Note: the PDK is modified. The flow below ran on ASAP7 with modified .lib files, in which the cells' delays, pin capacitances and power were randomly rescaled. The results are therefore not those of the original ASAP7. The other PDK files (.lef, .gds, wire RC) are unchanged.

**src/rtl/gpio_bus_arbiter_pkg.sv**
```systemverilog
`default_nettype none
// ============================================================================
// Module      : gpio_arb_pkg
// Description : Shared types, defaults and helpers for the GPIO bus arbiter.
// Revision    : 1.0 - initial release
// ============================================================================
package gpio_arb_pkg;

    localparam int DEF_DATA_W = 32;
    localparam int DEF_ADDR_W = 1;

    // Read data returned to the master when the slave never releases waitrequest
    localparam logic [31:0] TIMEOUT_DATA = 32'hDEAD_BEEF;

    typedef enum logic [1:0] {
        IDLE = 2'd0,
        XFER = 2'd1,
        RESP = 2'd2
    } arb_state_t;

    function automatic logic is_req(input logic cs, input logic rd, input logic wr);
        return cs & (rd | wr);
    endfunction

    // A write strobe takes priority over a simultaneous read strobe
    function automatic logic is_read(input logic rd, input logic wr);
        return rd & ~wr;
    endfunction

endpackage
`default_nettype wire

```
**src/rtl/gpio_bus_arbiter_if.sv**
```systemverilog
`default_nettype none
// ============================================================================
// Module      : gpio_bus_arbiter_if
// Description : Avalon-MM style link between a bus master and a bus slave.
// Revision    : 1.0 - initial release
// ============================================================================
interface gpio_bus_arbiter_if #(
    parameter int DATA_W = gpio_arb_pkg::DEF_DATA_W,
    parameter int ADDR_W = gpio_arb_pkg::DEF_ADDR_W
);

    logic [ADDR_W-1:0] address;
    logic [DATA_W-1:0] writedata;
    logic              write;
    logic              read;
    logic              chipselect;
    logic [DATA_W-1:0] readdata;
    logic              waitrequest;

    modport master (
        output address,
        output writedata,
        output write,
        output read,
        output chipselect,
        input  readdata,
        input  waitrequest
    );

    modport slave (
        input  address,
        input  writedata,
        input  write,
        input  read,
        input  chipselect,
        output readdata,
        output waitrequest
    );

endinterface
`default_nettype wire

```
**src/rtl/gpio_bus_arbiter_rr_arb2.sv**
```systemverilog
`default_nettype none
// ============================================================================
// Module      : rr_arb2
// Description : Two-way combinational round-robin pick; ties go to the master
//               that was not granted last.
// Revision    : 1.0 - initial release
// ============================================================================
module rr_arb2 (
    input  logic [1:0] req_i,
    input  logic       last_gnt_i,
    output logic       gnt_o
);

    always_comb begin
        if (req_i == 2'b11) begin
            gnt_o = ~last_gnt_i;
        end else begin
            gnt_o = req_i[1];
        end
    end

endmodule
`default_nettype wire

```
**src/rtl/gpio_bus_arbiter.sv**
```systemverilog
`default_nettype none
// ============================================================================
// Module      : gpio_bus_arbiter
// Description : Two-master round-robin arbiter in front of the GPIO register
//               slave; one transfer in flight, registered read data.
//               Optional slave-stall timeout enabled by macro ARB_TIMEOUT_EN.
// Revision    : 1.0 - initial release
// ============================================================================
module gpio_bus_arbiter
    import gpio_arb_pkg::*;
#(
    parameter int DATA_W  = DEF_DATA_W,
    parameter int ADDR_W  = DEF_ADDR_W,
    parameter int TIMEOUT = 15
) (
    input  logic               clock,
    input  logic               resetn,
    gpio_bus_arbiter_if.slave  m0,
    gpio_bus_arbiter_if.slave  m1,
    gpio_bus_arbiter_if.master s
`ifdef ARB_TIMEOUT_EN
    ,
    output logic               arb_err
`endif
);

    localparam logic [1:0] ST_IDLE = IDLE;
    localparam logic [1:0] ST_XFER = XFER;
    localparam logic [1:0] ST_RESP = RESP;

    logic [1:0]        state_q, state_d;
    logic              gnt_q, gnt_d;
    logic              last_gnt_q, last_gnt_d;
    logic [DATA_W-1:0] rdata_q, rdata_d;

    logic              req0, req1, arb_gnt;
    logic [ADDR_W-1:0] sel_addr;
    logic [DATA_W-1:0] sel_wdata;
    logic              sel_wr, sel_rd;

    assign req0 = is_req(m0.chipselect, m0.read, m0.write);
    assign req1 = is_req(m1.chipselect, m1.read, m1.write);

    rr_arb2 u_rr_arb2 (
        .req_i      ({req1, req0}),
        .last_gnt_i (last_gnt_q),
        .gnt_o      (arb_gnt)
    );

    always_comb begin
        sel_addr  = gnt_q ? m1.address   : m0.address;
        sel_wdata = gnt_q ? m1.writedata : m0.writedata;
        sel_wr    = gnt_q ? m1.write     : m0.write;
        sel_rd    = is_read(gnt_q ? m1.read : m0.read, sel_wr);
    end

    // Slave side is only live during XFER so the GPIO block sees clean idles
    always_comb begin
        s.chipselect = 1'b0;
        s.address    = '0;
        s.writedata  = '0;
        s.write      = 1'b0;
        s.read       = 1'b0;
        if (state_q == ST_XFER) begin
            s.chipselect = 1'b1;
            s.address    = sel_addr;
            s.writedata  = sel_wdata;
            s.write      = sel_wr;
            s.read       = sel_rd;
        end
    end

    assign m0.waitrequest = ~((state_q == ST_RESP) & ~gnt_q);
    assign m1.waitrequest = ~((state_q == ST_RESP) &  gnt_q);
    assign m0.readdata    = rdata_q;
    assign m1.readdata    = rdata_q;

`ifdef ARB_TIMEOUT_EN
    localparam int              CNT_W    = $clog2(TIMEOUT + 1);
    localparam logic [CNT_W-1:0] CNT_LAST = CNT_W'(TIMEOUT - 1);

    logic [CNT_W-1:0] cnt_q, cnt_d;
    logic             err_q, err_d;

    assign arb_err = err_q;
`else
    logic [31:0] timeout_unused;
    assign timeout_unused = 32'(TIMEOUT);
`endif

    always_comb begin
        state_d    = state_q;
        gnt_d      = gnt_q;
        last_gnt_d = last_gnt_q;
        rdata_d    = rdata_q;
`ifdef ARB_TIMEOUT_EN
        cnt_d      = cnt_q;
        err_d      = err_q;
`endif
        case (state_q)
            ST_IDLE: begin
                if (req0 | req1) begin
                    gnt_d      = arb_gnt;
                    last_gnt_d = arb_gnt;
                    state_d    = ST_XFER;
`ifdef ARB_TIMEOUT_EN
                    cnt_d      = '0;
`endif
                end
            end
            ST_XFER: begin
                if (!s.waitrequest) begin
                    if (sel_rd) begin
                        rdata_d = s.readdata;
                    end
                    state_d = ST_RESP;
                end
`ifdef ARB_TIMEOUT_EN
                // The stall cycle that brings the count to TIMEOUT aborts the transfer
                else if (cnt_q == CNT_LAST) begin
                    rdata_d = DATA_W'(TIMEOUT_DATA);
                    err_d   = 1'b1;
                    state_d = ST_RESP;
                end else begin
                    cnt_d = cnt_q + 1'b1;
                end
`endif
            end
            ST_RESP: begin
                state_d = ST_IDLE;
            end
            default: begin
                state_d = ST_IDLE;
            end
        endcase
    end

    always_ff @(posedge clock) begin
        if (!resetn) begin
            state_q    <= ST_IDLE;
            gnt_q      <= 1'b0;
            last_gnt_q <= 1'b1;
            rdata_q    <= '0;
`ifdef ARB_TIMEOUT_EN
            cnt_q      <= '0;
            err_q      <= 1'b0;
`endif
        end else begin
            state_q    <= state_d;
            gnt_q      <= gnt_d;
            last_gnt_q <= last_gnt_d;
            rdata_q    <= rdata_d;
`ifdef ARB_TIMEOUT_EN
            cnt_q      <= cnt_d;
            err_q      <= err_d;
`endif
        end
    end

endmodule
`default_nettype wire

```
**src/flat_wrapper.sv**
```systemverilog
// flat-port wrapper written by rule: the top's interface ports become plain ports
module gpio_bus_arbiter_flat import gpio_arb_pkg::*;
#(
    parameter int DATA_W  = DEF_DATA_W,
    parameter int ADDR_W  = DEF_ADDR_W,
    parameter int TIMEOUT = 15
)
  (clock, resetn, m0_address, m0_writedata, m0_write, m0_read, m0_chipselect, m0_readdata, m0_waitrequest, m1_address, m1_writedata, m1_write, m1_read, m1_chipselect, m1_readdata, m1_waitrequest, s_address, s_writedata, s_write, s_read, s_chipselect, s_readdata, s_waitrequest);
  gpio_bus_arbiter_if #(.DATA_W(DATA_W), .ADDR_W(ADDR_W)) m0_i ();
  gpio_bus_arbiter_if #(.DATA_W(DATA_W), .ADDR_W(ADDR_W)) m1_i ();
  gpio_bus_arbiter_if #(.DATA_W(DATA_W), .ADDR_W(ADDR_W)) s_i ();
  input  logic clock;
  input  logic resetn;
  input wire logic [$bits(m0_i.address)-1:0] m0_address;
  input wire logic [$bits(m0_i.writedata)-1:0] m0_writedata;
  input wire logic [$bits(m0_i.write)-1:0] m0_write;
  input wire logic [$bits(m0_i.read)-1:0] m0_read;
  input wire logic [$bits(m0_i.chipselect)-1:0] m0_chipselect;
  output wire logic [$bits(m0_i.readdata)-1:0] m0_readdata;
  output wire logic [$bits(m0_i.waitrequest)-1:0] m0_waitrequest;
  input wire logic [$bits(m1_i.address)-1:0] m1_address;
  input wire logic [$bits(m1_i.writedata)-1:0] m1_writedata;
  input wire logic [$bits(m1_i.write)-1:0] m1_write;
  input wire logic [$bits(m1_i.read)-1:0] m1_read;
  input wire logic [$bits(m1_i.chipselect)-1:0] m1_chipselect;
  output wire logic [$bits(m1_i.readdata)-1:0] m1_readdata;
  output wire logic [$bits(m1_i.waitrequest)-1:0] m1_waitrequest;
  output wire logic [$bits(s_i.address)-1:0] s_address;
  output wire logic [$bits(s_i.writedata)-1:0] s_writedata;
  output wire logic [$bits(s_i.write)-1:0] s_write;
  output wire logic [$bits(s_i.read)-1:0] s_read;
  output wire logic [$bits(s_i.chipselect)-1:0] s_chipselect;
  input wire logic [$bits(s_i.readdata)-1:0] s_readdata;
  input wire logic [$bits(s_i.waitrequest)-1:0] s_waitrequest;
  assign m0_i.address = m0_address;
  assign m0_i.writedata = m0_writedata;
  assign m0_i.write = m0_write;
  assign m0_i.read = m0_read;
  assign m0_i.chipselect = m0_chipselect;
  assign m0_readdata = m0_i.readdata;
  assign m0_waitrequest = m0_i.waitrequest;
  assign m1_i.address = m1_address;
  assign m1_i.writedata = m1_writedata;
  assign m1_i.write = m1_write;
  assign m1_i.read = m1_read;
  assign m1_i.chipselect = m1_chipselect;
  assign m1_readdata = m1_i.readdata;
  assign m1_waitrequest = m1_i.waitrequest;
  assign s_address = s_i.address;
  assign s_writedata = s_i.writedata;
  assign s_write = s_i.write;
  assign s_read = s_i.read;
  assign s_chipselect = s_i.chipselect;
  assign s_i.readdata = s_readdata;
  assign s_i.waitrequest = s_waitrequest;
  gpio_bus_arbiter #(.DATA_W(DATA_W), .ADDR_W(ADDR_W), .TIMEOUT(TIMEOUT)) u_core (.clock(clock), .resetn(resetn), .m0(m0_i), .m1(m1_i), .s(s_i));
endmodule
```
**config.mk**
```make
export PLATFORM = asap7
export DESIGN_NAME = gpio_bus_arbiter_flat
export DESIGN_NICKNAME = d
export VERILOG_FILES = /design/src/rtl/gpio_bus_arbiter_pkg.sv /design/src/rtl/gpio_bus_arbiter_if.sv /design/src/rtl/gpio_bus_arbiter_rr_arb2.sv /design/src/rtl/gpio_bus_arbiter.sv /design/src/flat_wrapper.sv
export SDC_FILE = /design/constraint.sdc
export NUM_CORES = 1
export LEC_CHECK = 0
export BUFFER_PORTS_ARGS = -buffer_cell BUFx2_ASAP7_75t_R
export CAP_MARGIN = 30
export CELL_PAD_IN_SITES_DETAIL_PLACEMENT = 1
export CELL_PAD_IN_SITES_GLOBAL_PLACEMENT = 2
export CORE_UTILIZATION = 21
export CORNER = WC
export DETAILED_ROUTE_END_ITERATION = 10
export PLACE_DENSITY = 0.74
export SLEW_MARGIN = 20
export SYNTH_ARGS = -nofsm -noshare
export SYNTH_HDL_FRONTEND = slang
export SYNTH_SLANG_ARGS = --single-unit
export WC_NLDM_LIB_FILES = /design/modified/asap7sc7p5t_AO_RVT_SS_nldm_211120.lib /design/modified/asap7sc7p5t_INVBUF_RVT_SS_nldm_220122.lib /design/modified/asap7sc7p5t_OA_RVT_SS_nldm_211120.lib /design/modified/asap7sc7p5t_SIMPLE_RVT_SS_nldm_211120.lib /design/modified/asap7sc7p5t_SEQ_RVT_SS_nldm_220123.lib
```
**constraint.sdc**
```tcl
# times in ps, capacitances in fF
create_clock -name clock -period 310 [get_ports clock]
set_clock_uncertainty 20 [all_clocks]
set_input_delay 15.5 -clock clock [delete_from_list [all_inputs] [get_ports clock]]
set_output_delay 15.5 -clock clock [all_outputs]
set_load 1 [all_outputs]
```
**asap7_excerpts/config.mk**
```make
# From asap7/config.mk (excerpt)
# The design's config.mk overrides what is set with ?=.
export DONT_USE_CELLS          = *x1p*_ASAP7* *xp*_ASAP7*
export DONT_USE_CELLS          += SDF* ICG*
export IO_PLACER_H             ?= M4
export IO_PLACER_V             ?= M5
export MIN_ROUTING_LAYER       ?= M2
export MIN_CLK_ROUTING_LAYER   ?= M4
export MAX_ROUTING_LAYER       ?= M7
```
**asap7_excerpts/tech.lef**
```lef
# From asap7/lef/asap7_tech_1x_201209.lef (excerpt)
LAYER M1
  TYPE ROUTING ;
  DIRECTION VERTICAL ;
  PITCH 0.036 ;
  WIDTH 0.018 ;
END M1
LAYER M2
  TYPE ROUTING ;
  DIRECTION HORIZONTAL ;
  WIDTH 0.018 ;
  PITCH 0.045 0.036 ;
END M2
LAYER M3
  TYPE ROUTING ;
  DIRECTION VERTICAL ;
  PITCH 0.036 ;
  WIDTH 0.018 ;
END M3
LAYER M4
  TYPE ROUTING ;
  DIRECTION HORIZONTAL ;
  PITCH 0.048 ;
  WIDTH 0.024 ;
END M4
LAYER M5
  TYPE ROUTING ;
  DIRECTION VERTICAL ;
  PITCH 0.048 ;
  WIDTH 0.024 ;
END M5
LAYER M6
  TYPE ROUTING ;
  DIRECTION HORIZONTAL ;
  PITCH 0.064 ;
  WIDTH 0.032 ;
END M6
LAYER M7
  TYPE ROUTING ;
  DIRECTION VERTICAL ;
  PITCH 0.064 ;
  WIDTH 0.032 ;
  TYPE ROUTING ;
  DIRECTION VERTICAL ;
END M7
# From asap7/lef/asap7sc7p5t_28_R_1x_220121a.lef (excerpt)
SITE asap7sc7p5t
  CLASS CORE ;
  SIZE 0.054 BY 0.270 ;
END asap7sc7p5t
```
**asap7_excerpts/setRC.tcl**
```tcl
# From asap7/setRC.tcl (excerpt)
# kohm/um and fF/um, for estimates until the routed wires are extracted.
set_layer_rc -layer M2 -resistance 4.62311E-02 -capacitance 1.84542E-01
set_layer_rc -layer M3 -resistance 3.63251E-02 -capacitance 1.53955E-01
set_layer_rc -layer M4 -resistance 2.03083E-02 -capacitance 1.89434E-01
set_layer_rc -layer M5 -resistance 1.93005E-02 -capacitance 1.71593E-01
set_layer_rc -layer M6 -resistance 1.18619E-02 -capacitance 1.76146E-01
set_layer_rc -layer M7 -resistance 1.25311E-02 -capacitance 1.47030E-01
set_wire_rc -signal -resistance 3.23151E-02 -capacitance 1.73323E-01
set_wire_rc -clock -resistance 5.13971E-02 -capacitance 1.44549E-01
```
**asap7_excerpts/modified/cells.lib**
```liberty
/* modified .lib (not the original values) */
/* Excerpt of the modified library that the flow read. Cells: for some kinds of gate, the type with
   the most instances after synthesis (run 1). Some cells of the worst setup path after layout (run
   1) are included. Some of that path's arcs have their delay table, with only the index points near
   the path's slews and loads. Where several tables fit an arc's edges, the slowest sets its delay;
   tables that set no delay on this path are left out. The other tables are samples, cut to their
   first index points. All files have the units and conditions of the first. Everything else is left
   out. */
/* /design/modified/asap7sc7p5t_AO_RVT_SS_nldm_211120.lib (modified) */
library (asap7sc7p5t_AO_RVT_SS_nldm_211120) {
  delay_model : table_lookup;
  capacitive_load_unit (1,ff);
  leakage_power_unit : "1pW";
  time_unit : "1ps";
  voltage_unit : "1V";
  nom_voltage : 0.63;
  lu_table_template (delay_template_7x7_x1) {
    variable_1 : input_net_transition;
    variable_2 : total_output_net_capacitance;
  }
  cell (AO21x1_ASAP7_75t_R) {
    area : 0.08748;
    leakage_power () {
      value : 1451.97;
    }
    pin (Y) {
      direction : output;
      function : "(A1 * A2) + (B)";
      timing () {
        related_pin : "B";
        timing_sense : positive_unate;
        timing_type : combinational;
        when : "(!A1 * A2)";
        cell_fall (delay_template_7x7_x1) {
          index_1 ("10, 20");
          index_2 ("0.72, 1.44");
          values ( \
            "40.0445, 45.7291", \
            "42.9279, 48.6266" \
          );
        }
      }
    }
    pin (A1) {
      direction : input;
      capacitance : 0.355009;
    }
    pin (A2) {
      direction : input;
      capacitance : 0.364494;
    }
    pin (B) {
      direction : input;
      capacitance : 0.365107;
    }
  }
}
/* /design/modified/asap7sc7p5t_INVBUF_RVT_SS_nldm_220122.lib (modified) */
library (asap7sc7p5t_INVBUF_RVT_SS_nldm_211120) {
  lu_table_template (delay_template_7x7_x1) {
    variable_1 : input_net_transition;
    variable_2 : total_output_net_capacitance;
  }
  power_lut_template (power_template_7x7_x1) {
    variable_1 : input_transition_time;
    variable_2 : total_output_net_capacitance;
  }
  cell (BUFx12f_ASAP7_75t_R) {
    area : 0.26244;
    pin (Y) {
      direction : output;
      function : "A";
      timing () {
        related_pin : "A";
        timing_sense : positive_unate;
        timing_type : combinational;
        cell_fall (delay_template_7x7_x1) {
          index_1 ("10, 20");
          index_2 ("5.76, 11.52, 23.04");
          values ( \
            "20.1439, 22.8855, 27.5207", \
            "22.9568, 25.7067, 30.2915" \
          );
        }
      }
    }
    pin (A) {
      direction : input;
      capacitance : 1.74063;
    }
  }
  cell (BUFx2_ASAP7_75t_R) {
    area : 0.0729;
    leakage_power () {
      value : 2376.23;
    }
    pin (Y) {
      direction : output;
      function : "A";
      timing () {
        related_pin : "A";
        timing_sense : positive_unate;
        timing_type : combinational;
        cell_fall (delay_template_7x7_x1) {
          index_1 ("10, 20, 40");
          index_2 ("1.44, 2.88");
          values ( \
            "23.1803, 26.8398", \
            "26.0371, 29.7095", \
            "31.5915, 35.2699" \
          );
        }
      }
      internal_power () {
        related_pin : "A";
        rise_power (power_template_7x7_x1) {
          index_1 ("5, 10, 20");
          index_2 ("1.44, 2.88");
          values ( \
            "0.149258, 0.156056", \
            "0.147195, 0.153765", \
            "0.142655, 0.148223" \
          );
        }
      }
    }
    pin (A) {
      direction : input;
      capacitance : 0.4052;
    }
  }
  cell (INVx1_ASAP7_75t_R) {
    area : 0.04374;
    leakage_power () {
      value : 664.729;
    }
    pin (Y) {
      direction : output;
      function : "!A";
      timing () {
        related_pin : "A";
        timing_sense : negative_unate;
        timing_type : combinational;
        cell_rise (delay_template_7x7_x1) {
          index_1 ("5, 10");
          index_2 ("0.72, 1.44");
          values ( \
            "11.8239, 17.4017", \
            "13.9295, 19.5459" \
          );
        }
      }
    }
    pin (A) {
      direction : input;
      capacitance : 0.457225;
    }
  }
}
/* /design/modified/asap7sc7p5t_OA_RVT_SS_nldm_211120.lib (modified) */
library (asap7sc7p5t_OA_RVT_SS_nldm_211120) {
  lu_table_template (delay_template_7x7_x1) {
    variable_1 : input_net_transition;
    variable_2 : total_output_net_capacitance;
  }
  cell (OA211x2_ASAP7_75t_R) {
    area : 0.11664;
    leakage_power () {
      value : 2491.64;
    }
    pin (Y) {
      direction : output;
      function : "(A1 * B * C) + (A2 * B * C)";
      timing () {
        related_pin : "A1";
        timing_sense : positive_unate;
        timing_type : combinational;
        cell_rise (delay_template_7x7_x1) {
          index_1 ("5, 10");
          index_2 ("1.44, 2.88");
          values ( \
            "32.5372, 38.1482", \
            "33.7304, 39.3277" \
          );
        }
      }
    }
    pin (A1) {
      direction : input;
      capacitance : 0.452518;
    }
    pin (A2) {
      direction : input;
      capacitance : 0.481403;
    }
    pin (B) {
      direction : input;
      capacitance : 0.364942;
    }
    pin (C) {
      direction : input;
      capacitance : 0.375156;
    }
  }
}
/* /design/modified/asap7sc7p5t_SIMPLE_RVT_SS_nldm_211120.lib (modified) */
library (asap7sc7p5t_SIMPLE_RVT_SS_nldm_211120) {
  lu_table_template (delay_template_7x7_x1) {
    variable_1 : input_net_transition;
    variable_2 : total_output_net_capacitance;
  }
  power_lut_template (power_template_7x7_x1) {
    variable_1 : input_transition_time;
    variable_2 : total_output_net_capacitance;
  }
  cell (AND2x2_ASAP7_75t_R) {
    area : 0.08748;
    leakage_power () {
      value : 2913.41;
    }
    pin (Y) {
      direction : output;
      function : "(A * B)";
      timing () {
        related_pin : "A";
        timing_sense : positive_unate;
        timing_type : combinational;
        cell_fall (delay_template_7x7_x1) {
          index_1 ("5, 10, 20");
          index_2 ("1.44, 2.88");
          values ( \
            "32.728, 37.9355", \
            "34.4968, 39.7112", \
            "38.3939, 43.6206" \
          );
        }
      }
      timing () {
        related_pin : "B";
        timing_sense : positive_unate;
        timing_type : combinational;
        cell_fall (delay_template_7x7_x1) {
          index_1 ("10, 20");
          index_2 ("1.44, 2.88");
          values ( \
            "33.1467, 38.3203", \
            "37.0795, 42.2503" \
          );
        }
      }
      internal_power () {
        related_pin : "B";
        rise_power (power_template_7x7_x1) {
          index_1 ("5, 10");
          index_2 ("1.44, 2.88, 5.76");
          values ( \
            "0.0971936, 0.101429, 0.10519", \
            "0.096005, 0.0999593, 0.103823" \
          );
        }
      }
    }
    pin (A) {
      direction : input;
      capacitance : 0.326672;
    }
    pin (B) {
      direction : input;
      capacitance : 0.357983;
    }
  }
  cell (NOR2x1_ASAP7_75t_R) {
    area : 0.08748;
    leakage_power () {
      value : 1812.39;
    }
    pin (Y) {
      direction : output;
      function : "(!A * !B)";
      timing () {
        related_pin : "A";
        timing_sense : negative_unate;
        timing_type : combinational;
        cell_rise (delay_template_7x7_x1) {
          index_1 ("5, 10, 20");
          index_2 ("0.72, 1.44, 2.88");
          values ( \
            "11.0163, 14.6899, 21.9569", \
            "12.3057, 16.0065, 23.3033", \
            "14.5377, 18.2662, 25.6075" \
          );
        }
      }
    }
    pin (A) {
      direction : input;
      capacitance : 0.629937;
    }
    pin (B) {
      direction : input;
      capacitance : 0.640288;
    }
  }
  cell (OR4x1_ASAP7_75t_R) {
    area : 0.10206;
    leakage_power () {
      value : 1559.75;
    }
    pin (Y) {
      direction : output;
      function : "(A) + (B) + (C) + (D)";
      timing () {
        related_pin : "A";
        timing_sense : positive_unate;
        timing_type : combinational;
        cell_rise (delay_template_7x7_x1) {
          index_1 ("5, 10, 20");
          index_2 ("0.72, 1.44, 2.88");
          values ( \
            "22.8132, 28.5881, 39.6515", \
            "25.0309, 30.8069, 41.9306", \
            "29.2151, 35.0032, 45.9983" \
          );
        }
      }
    }
    pin (A) {
      direction : input;
      capacitance : 0.360092;
    }
    pin (B) {
      direction : input;
      capacitance : 0.331422;
    }
    pin (C) {
      direction : input;
      capacitance : 0.328804;
    }
    pin (D) {
      direction : input;
      capacitance : 0.341215;
    }
  }
}
/* /design/modified/asap7sc7p5t_SEQ_RVT_SS_nldm_220123.lib (modified) */
library (asap7sc7p5t_SEQ_RVT_SS_nldm_220123) {
  lu_table_template (delay_template_7x7) {
    variable_1 : input_net_transition;
    variable_2 : total_output_net_capacitance;
  }
  power_lut_template (passive_power_template_7x1) {
    variable_1 : input_transition_time;
  }
  cell (DFFHQNx1_ASAP7_75t_R) {
    area : 0.2916;
    leakage_power () {
      value : 3337.13;
    }
    pin (QN) {
      direction : output;
      function : "IQN";
      timing () {
        related_pin : "CLK";
        timing_sense : non_unate;
        timing_type : rising_edge;
        cell_fall (delay_template_7x7) {
          index_1 ("10, 20, 40, 80");
          index_2 ("2.88, 5.76");
          values ( \
            "69.1133, 83.397", \
            "71.8203, 86.1098", \
            "76.9432, 91.2353", \
            "84.912, 99.2025" \
          );
        }
      }
    }
    pin (CLK) {
      direction : input;
      capacitance : 0.37071;
      internal_power () {
        when : "(!D * !QN)";
        fall_power (passive_power_template_7x1) {
          index_1 ("5, 10, 20");
          values ( \
            "0.401659, 0.399787, 0.396141" \
          );
        }
      }
    }
    pin (D) {
      direction : input;
      capacitance : 0.435523;
    }
    ff (IQN,IQNN) {
      clocked_on : "CLK";
      next_state : "!D";
    }
  }
}
```
The following results are with the modified .lib, not the original.
Use of the excerpt's cells after synthesis (run 1)
{ "synth_cells_by_type": {"columns": ["cell_type", "count", "total_area_um2"], "rows": [
  ["AND2x2", 71, 6.211],
  ["BUFx2", 63, 4.593],
  ["INVx1", 37, 1.618],
  ["DFFHQNx1", 36, 10.498],
  ["OA211x2", 33, 3.849],
  ["AO21x1", 33, 2.887],
  ["OR4x1", 32, 3.266],
  ["NOR2x1", 3, 0.262],
  ["other types (9)", 47, 6.196],
  ["all cells", 355, 39.381]
]} }

Cell delays on the worst setup path of the routed design (run 1)
With extracted wires. A load is pins plus wire; the timer also models wire resistance, so a delay can differ from the table's value at that load.
{ "layout_path_start": {"path_kind": "flip-flop to output port", "launch_clock_arrival_ps": 60.1} }
{ "layout_path_arcs": {"columns": ["cell_type", "pins", "edges", "wire_delay_in_ps", "input_slew_ps", "fanout", "load_cap_fF", "cell_delay_ps", "out_arrival_ps"], "rows": [
  ["DFFHQNx1", "CLK -> QN", "rise -> fall", 0.0, 24.9, 5, 3.12, 74.2, 134.2],
  ["BUFx3", "A -> Y", "fall -> fall", 0.2, 43.3, 3, 4.38, 34.8, 169.2],
  ["BUFx12f", "A -> Y", "fall -> fall", 0.3, 18.6, 9, 4.72, 21.8, 191.3],
  ["AND2x2", "A -> Y", "fall -> fall", 1.3, 10.2, 1, 0.47, 31.0, 223.7],
  ["AO21x1", "B -> Y", "fall -> fall", 0.0, 11.8, 1, 0.59, 39.5, 263.2],
  ["AND2x2", "B -> Y", "fall -> fall", 0.1, 17.1, 1, 0.52, 32.7, 295.9],
  ["BUFx2", "A -> Y", "fall -> fall", 0.0, 12.4, 1, 1.31, 23.5, 319.4]
]} }
{ "layout_path_end": {"t_arrival_ps": 319.6, "t_required_ps": 274.5, "slack_ps": -45.1} }

The following results are with the modified .lib, not the original.
==> results.sh, run 1 <==
export IMPL_status="finished, violations left"
export IMPL_violations="negative setup slack"
export IMPL_cts_sinks=36
export IMPL_cts_tree="built"
export IMPL_ys_seq_area_share_pct=26.66
export IMPL_hold_path_end="u_core.m0.readdata[14]$_SDFFE_PN0P_"
export IMPL_clockBufferDepth=2
export IMPL_min_delay_start="s_readdata[14]"
export IMPL_criticalPathCategory="reg2out"
export IMPL_max_freq_mhz=2816
export IMPL_viasPerCell=5.836
export IMPL_dr_wl_m4_um=179
export IMPL_grt_pass1_wl_mm=1.989
export IMPL_antenna_left=0
export IMPL_hold_path_class="in2reg"
export IMPL_routedWlPerCell_um=2.188
export IMPL_top_layer="M5"
export IMPL_die_width_um=15.69
export IMPL_dp_hpwl_um=975.8
export IMPL_timing_final_crit_share_pct=114.5
export IMPL_fp_dieArea_sq_um=246.3
export IMPL_rows=50
export IMPL_die_h_um=15.69
export IMPL_syn_nets=462
export IMPL_grtUsageTotal_pct=6.365
export IMPL_timing_rr_start="u_core.gnt_q$_SDFFE_PN0P_"
export IMPL_dr_pass1_iters=4
export IMPL_path_max_fanout=9
export IMPL_vdd_ir_drop_max_mv=2.047
export IMPL_yosys_top_cells_area="DFFHQNx1 27%, AND2x2 16%, BUFx2 12%, BUFx6f 11%, OA211x2 9.8%"
export IMPL_drt_wl_total_mm=1.359
export IMPL_worst_slew_pin_slew_ps=134.2
export IMPL_synth_most_common_cell="AND2x2"
export IMPL_cts_made_buffers=5
export IMPL_clkSlewWorstSetupHoldPaths_ps=26
export IMPL_crit_required_ps=275
export IMPL_whs_ps=1.529
export IMPL_insertion_delay_ps=60
export IMPL_slew_headroom_pct=58.07
export IMPL_port_buffers=208
export IMPL_grt_max_degree=37
export IMPL_maxSlewViolCount=0
export IMPL_area_growth_pct=44.13
export IMPL_n_fill_cell=1114
export IMPL_rr_worst_depth=6
export IMPL_ios=209
export IMPL_globalplace_congestion=0.5529
export IMPL_r2r_end="u_core.m0.readdata[26]$_SDFFE_PN0P_"
export IMPL_end_kind="output port"
export IMPL_nets=627
export IMPL_ys_ff_latch=36
export IMPL_grt_pass1_vias=3656
export IMPL_drt_initial_drc_count=46
export IMPL_synth_largest_area_cell="DFFHQNx1"
export IMPL_ys_warn_count=1
export IMPL_post_route_min_period_ps=355.1
export IMPL_yosys_top_cells_count="71 x AND2x2, 63 x BUFx2, 37 x INVx1"
export IMPL_root_buffer="BUFx4"
export IMPL_startpoint_type="flop"
export IMPL_vias=3624
export IMPL_synthCells=355
export IMPL_drc=0
export IMPL_cp_arrival_ps=320
export IMPL_seq_area_sq_um=10.50
export IMPL_syn_cell_area_sq_um=39.38
export IMPL_yosysUniqueCellTypes=17
export IMPL_powerDensity_mw_per_mm2=5562
export IMPL_hold_viol=0
export IMPL_synthFlopType="DFFHQNx1"
export IMPL_antenna_cells=0
export IMPL_core_area_sq_um=184.4
export IMPL_drt_m2_wl_um=554
export IMPL_netlist_area_leader_share_pct=26.66
export IMPL_async_flop_share_pct=0
export IMPL_wl_m3_um=563
export IMPL_avgSynthCellArea_sq_um=0.1109
export IMPL_htreeDepth=2
export IMPL_whs_path_depth=3
export IMPL_multi_input_area_sq_um=19.45
export IMPL_maxCapViolCount=0
export IMPL_fin_ws_ps=-45.06
export IMPL_drive_gt1_share_pct=71.79
export IMPL_overflow=0
export IMPL_rrSetupSlack_ps=-44
export IMPL_rsz0062_at_grt="yes"
export IMPL_final_util_pct=30.77
export IMPL_finalPower_w=0.0003157
export IMPL_p_leak_nw=1066
export IMPL_start_util_pct=21.35
export IMPL_finalSetupViolations=68
area by class of cell:
| class | instances | share of cell area, % |
|---|---|---|
| inverters | 37 | 2.877 |
| well taps | 100 | 5.137 |
| clock buffers | 6 | 1.670 |
| repair buffers | 252 | 37.30 |
| multi-input cells | 188 | 34.27 |
| clock inverters | 2 | 0.2569 |
| flip-flops and latches | 36 | 18.49 |
layout by cell type, fill, tap and decap left out:
master / instances
BUFx2: 200
AND2x2: 52
INVx1: 36
DFFHQNx1: 36
AO21x1: 33
OA211x2: 33
OR4x1: 32
BUFx3: 32
AND2x4: 20
BUFx6f: 10
BUFx12f: 8
OR3x1: 5
BUFx4: 5
OA21x2: 4
AOI21x1: 2
NOR2x1: 2
INVx3: 2
BUFx4f: 2
INVx2: 1
AO21x2: 1
NOR2x2: 1
NOR3x2: 1
OR2x2: 1
AND4x1: 1
BUFx24: 1
worst max path at each step:
stage	startpoint	endpoint	slack, ps	cells past startpoint
finish	u_core.gnt_q$_SDFFE_PN0P_	s_writedata[14]	-45	6
global route	u_core.gnt_q$_SDFFE_PN0P_	s_writedata[24]	-56	6
CTS	u_core.gnt_q$_SDFFE_PN0P_	s_writedata[5]	-46	6
detailed placement	u_core.gnt_q$_SDFFE_PN0P_	u_core.m0.readdata[27]$_SDFFE_PN0P_	-37	5
global placement	u_core.gnt_q$_SDFFE_PN0P_	u_core.m0.readdata[26]$_SDFFE_PN0P_	-24	5
floorplan	u_core.gnt_q$_SDFFE_PN0P_	u_core.m0.readdata[19]$_SDFFE_PN0P_	-43	7
cells by family (layout without fill, tap and decap cells):
group,after synthesis,in the layout,synth area share [%]
flops,36,36,26.66
compound gates,73,73,18.99
simple gates,115,115,27.10
buf+inv,131,297,27.25
critical path, cell delays in order, from the launching register on:
cell,delay [ps]
DFFHQNx1,74
BUFx3,35
BUFx12f,22
AND2x2,31
AO21x1,40
AND2x2,33
BUFx2,24
registers in the layout, indices dropped and copies added, names as in the netlist:
signal / count
u_core.gnt_q: 1
u_core.m0.readdata: 32
u_core.last_gnt_q: 1
u_core.state_q: 2
where the power goes:
part           leakage (nW)  internal (W)  switching (W)
Clock                  24.9     0.0000543      0.0000358
Combinational           942     0.0000765      0.0000437
Sequential             98.9      0.000103     0.00000151
layer usage:
layer  GRT usage (%)  up-vias
M3             11.63      294
M2             14.37     1825
M4             3.159       64
M6                 0        0
M5             2.000        0
M7                 0        -
M1                 -     1441
metrics by stage:
stage / setup slack, ps / setup TNS (ps) / area, sq um / cells
after floorplan: -42.53 / -1281 / 39.48 / 355
after global placement: -24.44 / -668.9 / 49.69 / 581
after detailed placement: -36.68 / -994.3 / 49.69 / 581
after CTS: -45.89 / -2664 / 55.65 / 612
after global routing: -55.68 / -3206 / 56.76 / 621
final: -45.06 / -2653 / 56.76 / 621
what timing repair did:
item / 4_1_cts / 5_1_grt
resized for setup: 71 / 8
cloned: 6 / 2
hold buffers: 10 / 7
hold endpoints to repair: 10 / 7
pin swaps: 18 / 1
setup buffers: 7 / 1
setup endpoints to repair: 68 / 69
No activity file was read; power rests on OpenSTA's default activity.
==> inputs of run 2 (changes only) <==
CORE_ASPECT_RATIO = 1.1   (was unset)
GPL_TIMING_DRIVEN = 0   (was unset)
The following results are with the modified .lib, not the original.
==> run 2 against run 1 <==
Effect of this change:
- the run still ends with negative setup slack unresolved
- sequential power about the same
- clock-buffer cell count unchanged
- first-iteration DRC count increased by 20%
- non-clock buffer count increased by 48
- utilization increased by 1.7 points
- setup slack got worse by 5.6 ps
- global-route usage increased by 0.15 points
- die area about the same
- sequential cell count unchanged
==> results.sh, run 2 (synthesis results as in run 1) <==
export IMPL_routedWlPerCell_um=2.016
export IMPL_rows=52
export IMPL_clockBufferDepth=2
export IMPL_slew_headroom_pct=85.23
export IMPL_htreeDepth=2
export IMPL_maxCapViolCount=0
export IMPL_dp_cells=667
export IMPL_timing_rr_start="u_core.gnt_q$_SDFFE_PN0P_"
export IMPL_grt_max_degree=11
export IMPL_drt_initial_drc_count=55
export IMPL_grt_pass1_vias=3886
export IMPL_drc=0
export IMPL_fp_dieArea_sq_um=246.3
export IMPL_area_growth_pct=50.46
export IMPL_dr_pass1_iters=3
export IMPL_grtUsageTotal_pct=6.518
export IMPL_rsz0062_at_grt="yes"
export IMPL_die_width_um=15.06
export IMPL_p_leak_nw=1188
export IMPL_cts_made_buffers=5
export IMPL_crit_required_ps=345
export IMPL_overflow=0
export IMPL_globalplace_congestion=0.5566
export IMPL_worst_slew_pin_slew_ps=47.27
export IMPL_criticalPathCategory="reg2reg"
export IMPL_antenna_cells=0
export IMPL_ios=209
export IMPL_status="finished, violations left"
export IMPL_fin_ws_ps=-50.65
export IMPL_largest_reg_flops=32
export IMPL_dp_hpwl_mm=1.084
export IMPL_finalPower_w=0.0002897
export IMPL_start_util_pct=21.55
export IMPL_die_h_um=16.36
export IMPL_powerDensity_mw_per_mm2=4890
export IMPL_clkSlewWorstSetupHoldPaths_ps=26
export IMPL_endpoint="u_core.m0.readdata[31]$_SDFFE_PN0P_"
export IMPL_final_cell_mix="236 x BUFx2, 68 x AND2x2, 37 x BUFx3"
export IMPL_violations="negative setup slack"
export IMPL_core_area_sq_um=182.7
export IMPL_hold_path_class="in2reg"
export IMPL_nets=675
export IMPL_rrSetupSlack_ps=-51
export IMPL_final_common_cell="BUFx2"
export IMPL_cp_arrival_ps=396
export IMPL_drive_gt1_share_pct=74.12
export IMPL_hold_viol=0
export IMPL_viasPerCell=5.699
export IMPL_end_kind="flop"
export IMPL_design_area_sq_um=59.25
export IMPL_startpoint_type="flop"
export IMPL_vias=3830
export IMPL_port_buffers=208
export IMPL_cts_tree="built"
export IMPL_root_buffer="BUFx4"
export IMPL_antenna_left=0
export IMPL_post_route_min_period_ps=360.6
export IMPL_drt_wl_total_mm=1.355
export IMPL_timing_final_crit_share_pct=116.3
export IMPL_placed_area_sq_um=57.68
export IMPL_r2r_end="u_core.m0.readdata[31]$_SDFFE_PN0P_"
export IMPL_insertion_delay_ps=60
export IMPL_finalSetupViolations=68
export IMPL_vdd_ir_drop_max_mv=1.597
export IMPL_path_max_fanout=8
export IMPL_max_freq_mhz=2773
export IMPL_fin_cells=672
export IMPL_critPathLaunch="u_core.gnt_q$_SDFFE_PN0P_"
export IMPL_grt_pass1_wl_mm=2.052
export IMPL_maxSlewViolCount=0
export IMPL_cts_sinks=36
export IMPL_rr_worst_depth=7
## run 2: critical path, cell delays in order (launching register included)
cell and delay (ps):
DFFHQNx1 63, BUFx6f 25, AND2x4 27, AO21x2 53
BUFx6f 29, BUFx6f 23, OR4x1 64, OA211x2 47
## run 2: how the worst min path moves through the flow
stage                         from                             endpoint  slack, ps  cells past startpoint
detailed placement          resetn       u_core.state_q[1]$_SDFFE_PN0P_         46                      3
floorplan                   resetn       u_core.state_q[1]$_SDFFE_PN0P_          5                      2
CTS                         resetn       u_core.state_q[1]$_SDFFE_PN0P_       0.04                      4
global placement            resetn       u_core.state_q[1]$_SDFFE_PN0P_         44                      3
global route        s_readdata[18]  u_core.m0.readdata[18]$_SDFFE_PN0P_        0.4                      3
finish                      resetn       u_core.state_q[1]$_SDFFE_PN0P_          2                      4
## run 2: where the power goes
| group | internal [W] | switching [W] | total, W |
|---|---|---|---|
| registers | 0.000103 | 0.00000138 | 0.000104 |
| clock network | 0.0000285 | 0.0000319 | 0.0000604 |
| logic | 0.0000802 | 0.0000436 | 0.000125 |
| total | 0.000212 | 0.0000769 | 0.000290 |
## run 2: area by class of cell
cell class,instances,area (sq um)
fillers,1190,123.5
repair buffers,233,18.27
clock inverters,1,0.07290
clock buffers,6,0.5832
multi-input cells,188,18.46
inverters,37,1.691
plain buffers,67,6.648
flip-flops and latches,36,10.50
well taps,104,3.033
## run 2: per-layer routing
metal	wire [um]	share of wire (%)	global-route usage (%)
M7	0	0	0
M6	0	0	0
M5	78	5.8	2.366
M4	167	12	3.001
M3	576	43	12.10
M2	532	39	14.52
## run 2: through the flow
step           setup TNS (ps)  util (%)  setup slack [ps]  hold slack, ps
2_1_floorplan           -1281         -            -42.53           4.829
3_3_place_gp            -2842     31.57            -93.28           43.60
3_5_place_dp            -2962     31.57            -97.03           45.99
4_1_cts                 -2972     32.06            -51.70         0.03798
5_1_grt                 -3680     32.43            -60.83          0.3527
6_report                -2792     32.43            -50.65           2.089
## run 2: timing repair
| action | 4_1_cts | 5_1_grt |
|---|---|---|
| cloned | 3 | 2 |
| hold buffers | 1 | 0 |
| gates resized for setup | 55 | 10 |
| endpoints found under the setup margin | 70 | 70 |
| endpoints found under the hold margin | 4 | 0 |
| setup buffers | 17 | 2 |
| pin swaps | 39 | 11 |
==> inputs of run 3 (changes only) <==
--- a/config.mk
+++ b/config.mk
@@ -11,9 +11,9 @@
 export CELL_PAD_IN_SITES_GLOBAL_PLACEMENT = 2
 export CORE_ASPECT_RATIO = 1.1
-export CORE_UTILIZATION = 21
+export CORE_UTILIZATION = 24
 export CORNER = WC
 export DETAILED_ROUTE_END_ITERATION = 10
 export GPL_TIMING_DRIVEN = 0
-export PLACE_DENSITY = 0.74
+export PLACE_DENSITY = 0.8
 export SLEW_MARGIN = 20
 export SYNTH_ARGS = -nofsm -noshare
==> constraint.sdc (replaced) <==
# times in ps, capacitances in fF
create_clock -name clock -period 402 [get_ports clock]
set_clock_uncertainty 20 [all_clocks]
set_input_delay 100.5 -clock clock [delete_from_list [all_inputs] [get_ports clock]]
set_output_delay 100.5 -clock clock [all_outputs]
set_load 1 [all_outputs]
The following results are with the modified .lib, not the original.
==> run 3 against run 2 <==
Effect of this change:
- the flow still finishes with violations (negative setup slack)
- first-iteration DRC count increased by 24%
- non-clock buffer count increased by 10
- cell area increased by 4.1%
- critical path depth unchanged
- sequential cell count unchanged
- sequential power decreased by 22%
- clock power decreased by 23%
- worst hold slack improved by 63 ps
- critical path type is now reg2out
==> results.sh, run 3 (synthesis results as in run 1) <==
export IMPL_timing_final_crit_share_pct=108.2
export IMPL_area_growth_pct=56.61
export IMPL_timing_rr_start="u_core.gnt_q$_SDFFE_PN0P_"
export IMPL_dr_pass1_iters=4
export IMPL_drt_m2_wl_um=486
export IMPL_port_buffers=208
export IMPL_rrSetupSlack_ps=9
export IMPL_final_cell_mix="245 x BUFx2, 56 x AND2x2, 38 x BUFx6f"
export IMPL_n_fill_cell=1093
export IMPL_viasPerCell=5.640
export IMPL_worst_slew_pin_slew_ps=75.09
export IMPL_crit_buf_inv=3
export IMPL_routedWlPerCell_um=1.922
export IMPL_largest_reg_flops=32
export IMPL_fin_ws_ps=-32.98
export IMPL_critPathLaunch="u_core.gnt_q$_SDFFE_PN0P_"
export IMPL_crit_required_ps=282
export IMPL_cts_tree="built"
export IMPL_crit_path_max_incr_delay_ps=67
export IMPL_path_delay_family="buffers and inverters"
export IMPL_maxSlewViolCount=0
export IMPL_slowest_stage="DFFHQNx1"
export IMPL_p_leak_nw=1336
export IMPL_fp_dieArea_sq_um=219.4
export IMPL_drive_gt1_share_pct=74.61
export IMPL_wl_m3_um=538
export IMPL_crit_top_cell="BUFx6f"
export IMPL_rr_worst_depth=8
export IMPL_overflow=0
export IMPL_grt_max_degree=11
export IMPL_vdd_ir_drop_max_mv=1.135
export IMPL_final_common_cell="BUFx2"
export IMPL_grt_pass1_vias=3837
export IMPL_dr_wl_m4_um=184
export IMPL_whs_ps=65.49
export IMPL_ios=209
export IMPL_rows=49
export IMPL_powerDensity_mw_per_mm2=3670
export IMPL_fin_cells=677
export IMPL_drc=0
export IMPL_drt_initial_drc_count=68
export IMPL_cts_sinks=36
export IMPL_maxCapViolCount=0
export IMPL_slew_headroom_pct=76.53
export IMPL_critical_path_depth=7
export IMPL_globalplace_congestion=0.5670
export IMPL_clockBufferDepth=2
export IMPL_dp_cells=661
export IMPL_design_area_sq_um=61.67
export IMPL_dp_hpwl_mm=1.065
export IMPL_post_route_min_period_ps=435.0
export IMPL_hold_viol=0
export IMPL_max_freq_mhz=2299
export IMPL_grtUsageTotal_pct=6.769
export IMPL_path_max_fanout=6
export IMPL_root_buffer="BUFx4"
export IMPL_cp_arrival_ps=314
export IMPL_htreeDepth=2
export IMPL_start_util_pct=24.50
export IMPL_endpoint="s_read"
export IMPL_status="finished, violations left"
export IMPL_r2r_end="u_core.m0.readdata[0]$_SDFFE_PN0P_"
export IMPL_finalSetupViolations=36
export IMPL_rsz0062_at_grt="yes"
export IMPL_startpoint_type="flop"
export IMPL_insertion_delay_ps=59
export IMPL_die_h_um=15.43
export IMPL_placed_area_sq_um=57.40
export IMPL_vias=3818
export IMPL_nets=686
export IMPL_core_area_sq_um=160.7
export IMPL_cts_made_buffers=5
export IMPL_antenna_left=0
export IMPL_hold_path_class="in2reg"
export IMPL_final_util_pct=38.37
export IMPL_antenna_cells=0
export IMPL_die_width_um=14.21
export IMPL_end_kind="output port"
export IMPL_violations="negative setup slack"
export IMPL_drt_wl_total_mm=1.301
export IMPL_clkSlewWorstSetupHoldPaths_ps=24
export IMPL_finalPower_w=0.0002263
export IMPL_criticalPathCategory="reg2out"
export IMPL_cp_cell_sequence="BUFx6f -> AND2x4 -> AO21x2 -> BUFx6f -> NOR2x2 -> AND2x4 -> BUFx6f"
export IMPL_grt_pass1_wl_mm=1.901
run 3: changes by cell type in the layout (fill, tap and decap cells not counted), sizes merged:
cell,delta
INV,+1
BUF,+10
run 3: worst min path at each step:
stage / from / end / slack, ps / depth (start not counted)
final: resetn / u_core.state_q[1]$_SDFFE_PN0P_ / 65 / 3
after floorplan: u_core.state_q[1]$_SDFFE_PN0P_ / u_core.state_q[0]$_SDFFE_PN0P_ / 76 / 2
after global routing: resetn / u_core.state_q[1]$_SDFFE_PN0P_ / 66 / 3
after CTS: resetn / u_core.state_q[1]$_SDFFE_PN0P_ / 64 / 3
after detailed placement: u_core.state_q[1]$_SDFFE_PN0P_ / u_core.state_q[0]$_SDFFE_PN0P_ / 83 / 2
after global placement: u_core.state_q[1]$_SDFFE_PN0P_ / u_core.state_q[0]$_SDFFE_PN0P_ / 83 / 2
run 3: through the flow:
step | setup slack (ps) | setup TNS (ps)
floorplan | 26.58 | 0
global placement | -43.83 | -661.5
detailed placement | -45.60 | -693.3
CTS | -36.01 | -1096
global route | -46.92 | -1295
finish | -32.98 | -806.1
run 3: timing repair:
action	in CTS	in global routing
resized for setup	22	55
hold endpoints to repair	0	0
setup buffers	6	2
gates cloned	1	2
hold buffers	0	0
endpoints found under the setup margin	38	38
pin swaps	7	18
run 3: worst register-to-register path, stage by stage (launching register included):
cell      delay (ps)
DFFHQNx1          67
BUFx6f            30
AND2x4            30
AO21x2            50
BUFx3             31
BUFx6f            27
OR4x1             68
OA211x2           49
BUFx6f            20
run 3: cell type report:
type / count / area [sq um] / share of cell area, %
inverter: 37 / 1.779 / 2.884
sequential: 36 / 10.50 / 17.02
clock inverter: 1 / 0.07290 / 0.1182
timing repair inverter: 1 / 0.08748 / 0.1418
buffer: 93 / 9.885 / 16.03
tap: 98 / 2.858 / 4.634
multi-input combinational: 188 / 19.09 / 30.95
timing repair buffer: 217 / 16.83 / 27.28
clock buffer: 6 / 0.5832 / 0.9456
run 3: layer usage:
metal | part of all wire [%] | global-route usage, %
M3 | 41 | 12.14
M5 | 7.1 | 3.125
M7 | 0 | 0
M4 | 14 | 3.694
M2 | 37 | 14.49
M6 | 0 | 0
run 3: where the power goes:
group          switching (W)   total, W  internal, W
clock network      0.0000244  0.0000464    0.0000220
registers         0.00000115  0.0000807    0.0000794
logic              0.0000341  0.0000992    0.0000639
total              0.0000597   0.000226     0.000165
